### config.mk
export PLATFORM = ihp-sg13g2
export DESIGN_NAME = rib_timer
export DESIGN_NICKNAME = d
export VERILOG_FILES = /design/src/rtl/rib_timer.sv
export SDC_FILE = /design/constraint.sdc
export NUM_CORES = 1
export LEC_CHECK = 0
export BUFFER_PORTS_ARGS = -buffer_cell sg13g2_buf_2
export CAP_MARGIN = 20
export CORE_UTILIZATION = 35
export CTS_CLUSTER_SIZE = 4
export DETAILED_ROUTE_END_ITERATION = 7
export HOLD_SLACK_MARGIN = 0.03
export PLACE_DENSITY = 0.5
export SYNTH_ARGS = -nofsm -noshare
export SYNTH_HDL_FRONTEND = slang
export SYNTH_SLANG_ARGS = --single-unit
### constraint.sdc
create_clock -name clk -period 2.1 [get_ports clk]
set_clock_uncertainty 0.05 [all_clocks]
set_input_delay 0.105 -clock clk [delete_from_list [all_inputs] [get_ports clk]]
set_output_delay 0.105 -clock clk [all_outputs]
set_load 0.02 [all_outputs]
### src/rtl/rib_timer.sv
// rib_timer: memory-mapped 32-bit timer on the RIB bus.
// Registers: CTRL (0x00), COUNT (0x04), CMP (0x08), STATUS (0x0C).
// The prescaler produces a tick once every PRE+1 enabled cycles. Each tick
// increments COUNT. A compare match sets the PEND flag and, in auto-reload
// mode, returns COUNT to zero.
// Bus handshake: there is no backpressure. A write commits on every rising
// clk edge that sees we=1. Reads are combinational from wraddr and return
// the value the registers held before any write on the same edge.
module rib_timer #(
  parameter int          PRE_W   = 8,
  parameter logic [31:0] CMP_RST = 32'hFFFF_FFFF
) (
  input  logic        clk,
  input  logic        rst,
  input  logic [31:0] wraddr,
  input  logic [31:0] wdata,
  input  logic        we,
  output logic [31:0] rdata,
  output logic        int_sig
);

  localparam logic [5:0]       OFF_CTRL   = 6'h00;
  localparam logic [5:0]       OFF_COUNT  = 6'h01;
  localparam logic [5:0]       OFF_CMP    = 6'h02;
  localparam logic [5:0]       OFF_STATUS = 6'h03;
  localparam logic [PRE_W-1:0] PCNT_ONE   = PRE_W'(1);

  logic             ctrl_en;
  logic             ctrl_ie;
  logic             ctrl_ar;
  logic [PRE_W-1:0] ctrl_pre;
  logic [31:0]      count;
  logic [31:0]      cmp;
  logic             pend;
  logic [PRE_W-1:0] pcnt;

  logic [5:0] off;
  logic       wr_ctrl;
  logic       wr_count;
  logic       wr_cmp;
  logic       wr_status;
  logic       tick;
  logic       match;
  logic       unused_addr_bits;

  // Only word offsets within the low byte are decoded.
  assign off              = wraddr[7:2];
  assign unused_addr_bits = &{1'b0, wraddr[31:8], wraddr[1:0]};

  assign wr_ctrl   = we && (off == OFF_CTRL);
  assign wr_count  = we && (off == OFF_COUNT);
  assign wr_cmp    = we && (off == OFF_CMP);
  assign wr_status = we && (off == OFF_STATUS);

  // A tick uses the currently registered EN/PRE. A CTRL write in the same
  // cycle affects only later ticks.
  assign tick  = ctrl_en && (pcnt == ctrl_pre);
  assign match = tick && (count == cmp);

  // The interrupt is formed from registered state only.
  assign int_sig = pend & ctrl_ie;

  // Control register. A CTRL write also restarts the prescaler phase.
  always_ff @(posedge clk or negedge rst) begin
    if (!rst) begin
      ctrl_en  <= 1'b0;
      ctrl_ie  <= 1'b0;
      ctrl_ar  <= 1'b0;
      ctrl_pre <= '0;
    end else if (wr_ctrl) begin
      ctrl_en  <= wdata[0];
      ctrl_ie  <= wdata[1];
      ctrl_ar  <= wdata[2];
      ctrl_pre <= wdata[8 +: PRE_W];
    end
  end

  // Prescaler: counts enabled cycles and wraps after reaching PRE. A CTRL
  // write forces it back to zero so a new divisor starts from a clean phase.
  always_ff @(posedge clk or negedge rst) begin
    if (!rst) begin
      pcnt <= '0;
    end else if (wr_ctrl) begin
      pcnt <= '0;
    end else if (ctrl_en) begin
      if (tick) begin
        pcnt <= '0;
      end else begin
        pcnt <= pcnt + PCNT_ONE;
      end
    end
  end

  // Main counter. A bus write overrides the tick's increment.
  always_ff @(posedge clk or negedge rst) begin
    if (!rst) begin
      count <= '0;
    end else if (wr_count) begin
      count <= wdata;
    end else if (tick) begin
      if (match && ctrl_ar) begin
        count <= '0;
      end else begin
        count <= count + 32'd1;
      end
    end
  end

  // Compare register. A new value is seen by the match logic from the next cycle.
  always_ff @(posedge clk or negedge rst) begin
    if (!rst) begin
      cmp <= CMP_RST;
    end else if (wr_cmp) begin
      cmp <= wdata;
    end
  end

  // Pending flag. Setting on a match takes priority over a W1C clear.
  always_ff @(posedge clk or negedge rst) begin
    if (!rst) begin
      pend <= 1'b0;
    end else if (match) begin
      pend <= 1'b1;
    end else if (wr_status && wdata[0]) begin
      pend <= 1'b0;
    end
  end

  // Combinational read mux. Unmapped offsets and undefined bits read as zero.
  always_comb begin
    rdata = '0;
    case (off)
      OFF_CTRL: begin
        rdata[0]          = ctrl_en;
        rdata[1]          = ctrl_ie;
        rdata[2]          = ctrl_ar;
        rdata[8 +: PRE_W] = ctrl_pre;
      end
      OFF_COUNT:  rdata = count;
      OFF_CMP:    rdata = cmp;
      OFF_STATUS: rdata[0] = pend;
      default:    rdata = '0;
    endcase
  end

endmodule

==> metrics.yaml <==
routing:
  final_antenna_net_count: 0
  vias: 4903
  finalWirelength_mm: 22.5
  wire_per_inst_um: 28.7
  via_per_inst: 6.25
  dr.first_iter.drc_count: 240
  drc: 0
  detail_route.first_pass.iterations: 4
synth:
  synth_xor_area_frac: 0.0685
  ys_warn_count: 1
  synth_simple_gate_area_frac: 0.211
  synth_sequential_area_ratio: 0.422
  synth_top_area_share: 0.422
  postSynthNetCount: 708
  netlist_top_cells_count: "o21ai_1, dfrbpq_1, nand2_1"
  synth.lib_cells_used.distinct: 34
  synth_most_common_cell: "o21ai_1"
  synth_comb_area_leader: "simple AND/OR/NAND/NOR gates"
  post_synth_inst_count: 641
  synth_compound_area_frac: 0.154
  synthMuxAreaShare: 0.0430
  yosys_register_bits: 84
  avgSynthCellArea_sq_um: 15.2
  synth_top_cells_by_area: "dfrbpq_1, o21ai_1, xor2_1, nand2_1, mux2_1"
  synth_top_area_cell: "dfrbpq_1"
  synth_area_sq_um: 9750
  synthFlopType: "dfrbpq_1"
hold_path:
  holdCritStartpoint: "wraddr[2]"
  worstHoldPathType: "in2reg"
placed_design:
  portBuffers: 73
  placedInstanceArea_sq_um: 10200
  detailed_place_hpwl_mm: 17.7
  gp_congestion: 0.499
global_route:
  grt_remaining_overflow: 0
  grt_first_pass_wirelength_mm: 35.2
  grt_pass1_vias: 5205
  pin_count_of_the_biggest_net_entering_global_routing: 17
  grt_usage: 0.0748
  grt_antenna_before_repair: 0
finish:
  antenna-diode-count: 0
  nNetsFinal: 841
  post_route_cells_drive_above_1_share: 0.133
  syn_to_final_growth_pct: 18.3
  final_area_sq_um: 11500
floorplan:
  tapcell.inserted: 0
  fp.dieArea_sq_um: 40800
  dieWidth_um: 202
  rows: 43
  top_level_ports: 100
  fp.coreArea_sq_um: 27100
  chipHeight_um: 202
  floorplan.initialDensity: 0.360
sta:
  finalMaxSlewViolations: 0
  pins_over_their_fanout_limit: 1
  final-hold-violation-count: 0
  achievable-frequency_mhz: 525
  rsz0062_at_grt: "no"
  final-setup-viol-count: 0
  final.setup.tns_ns: 0
  layout_worst_path_cycle_share: 0.908
  worst_slew_pin_slew_ns: 0.322
  slew_headroom: 0.871
  period_needed_ns: 1.91
worst_setup_path:
  setup_crit_start: "count[4]"
  worstPathArrival_ns: 2.05
  cpMostUsedCell: "buf_1"
  count_of_buffering_cells_on_the_critical_path_with_inverters_included: 2
  critical_path.max_stage_delay_ns: 0.33
  critical_path.startpoint_type: "register"
  timing.setup.critical_path_class: "reg2reg"
  regToRegStartpoint: "count[4]"
  setup.worst_path.end_class: "register"
  timing.critical_path.cells: "xor2_1 -> nand4_1 -> nor4_1 -> and3_1 -> buf_1 -> buf_1 -> a21oi_1 -> o21ai_1 -> a22oi_1"
  timing.critical_path.max_delay_family: "simple AND/OR/NAND/NOR gates"
  worst-path-max-fanout: 7
  required_time_at_the_worst_slack_endpoint_ns: 2.24
  critical_path.slowest_cell: "nor4_1"
power:
  powerDensity_nw_per_um2: 444
  leakagePower_nw: 1030
  vdd_ir_drop_max_mv: 23.9
clocking:
  worst_skew_pair.late_latency_ns: 0.31
  cts_resized: 0
  htreeDepth: 4
  root_buffer: "buf_8"
  max-clock-path-buffers: 2
  cts.clk_slew.worst_paths_ns: 0.03
  clock-sinks: 84
  cts_made_buffers: 17
  post-cts-setup-buffers: 0
  tritoncts_clock_tree: "done"
outcome:
  violations: "max-fanout violations"
  status: "finished, violations left"
run:
  maxCapViolCount: 0
-- state kept, by name, summed over array words and instances, names as in the netlist --
signal / count
ctrl_ar: 1
cmp: 32
ctrl_en: 1
ctrl_ie: 1
pcnt: 8
ctrl_pre: 8
pend: 1
count: 32
-- cells by family after synthesis --
kind of cell | count (synthesis)
xor gates and xnor gates | 46
and+or+nand+nor | 231
buffers and inverters | 102
DFF | 84
AOI/OAI and AO/OA | 156
muxes | 22
-- path summary, 6_finish.rpt --
path	end	slack [ns]	cells past startpoint
setup / recovery	count[29]	0.19	9
hold / removal	pend	0.06	4
setup reg to reg	count[29]	0.19	9
hold reg to reg	cmp[28]	0.26	2
max in group asynchronous	cmp[17]	1.09	4
min in group asynchronous	pcnt[2]	0.39	2
-- worst reg2reg max path, stage delays in order, from the launching register on --
cell	delay, ns
dfrbpq_1	0.26
xor2_1	0.20
nand4_1	0.16
nor4_1	0.33
and3_1	0.25
buf_1	0.19
buf_1	0.13
a21oi_1	0.04
o21ai_1	0.11
a22oi_1	0.07
-- per-stage QoR --
stage	power [mW]	std cells	util	worst slack [ns]	hold WS, ns
after floorplan	3.21	641	-	0.554	0.136
after global placement	3.38	721	0.376	0.280	0.207
after detailed placement	3.40	721	0.376	0.252	0.211
final	5.12	784	0.426	0.194	0.0628
after CTS	5.16	784	0.426	0.244	0.0389
after global routing	5.34	784	0.426	0.0403	0.0751
-- repair_timing --
action,4_1_cts,5_1_grt
hold endpoints to repair,77,0
hold buffers,34,0
endpoints found under the setup margin,0,0
-- where the power goes --
| part | switching [mW] | total, mW | internal (mW) |
|---|---|---|---|
| clock | 0.541 | 1.70 | 1.16 |
| sequential | 0.217 | 2.69 | 2.47 |
| combinational | 0.373 | 0.735 | 0.362 |
-- routing by layer --
| layer | vias to the layer above | share of wire | global-route usage | wire [um] |
|---|---|---|---|---|
| Metal2 | 2276 | 0.51 | 0.177 | 11500 |
| Metal1 | 2544 | - | - | - |
| Metal5 | - | 0 | 0 | 0 |
| Metal4 | 0 | 0.021 | 0.00335 | 471 |
| Metal3 | 83 | 0.47 | 0.125 | 10500 |
-- cells in the final DEF, fill, tap and decap left out, types with 8 or more instances in the layout --
cell,instances
buf_1,66
buf_2,77
nor3_1,10
xor2_1,40
nor4_1,8
mux2_1,21
and2_1,10
a22oi_1,32
a21oi_1,32
nand3_1,15
o21ai_1,86
nand2_1,78
nand4_1,25
dfrbpq_1,84
nor2_1,42
dlygate4sd3_1,34
nor2b_1,18
inv_1,49
buf_16,16
-- area by class of cell --
class                           count  area [sq um]
Clock buffer                       17           749
Timing Repair Buffer              179          1760
Clock inverter                     12          65.3
Fill cell                        1712         15500
Sequential cell                    84          4120
Inverter                           37           201
Multi-Input combinational cell    455          4650
(Power assumes the default switching activity.)
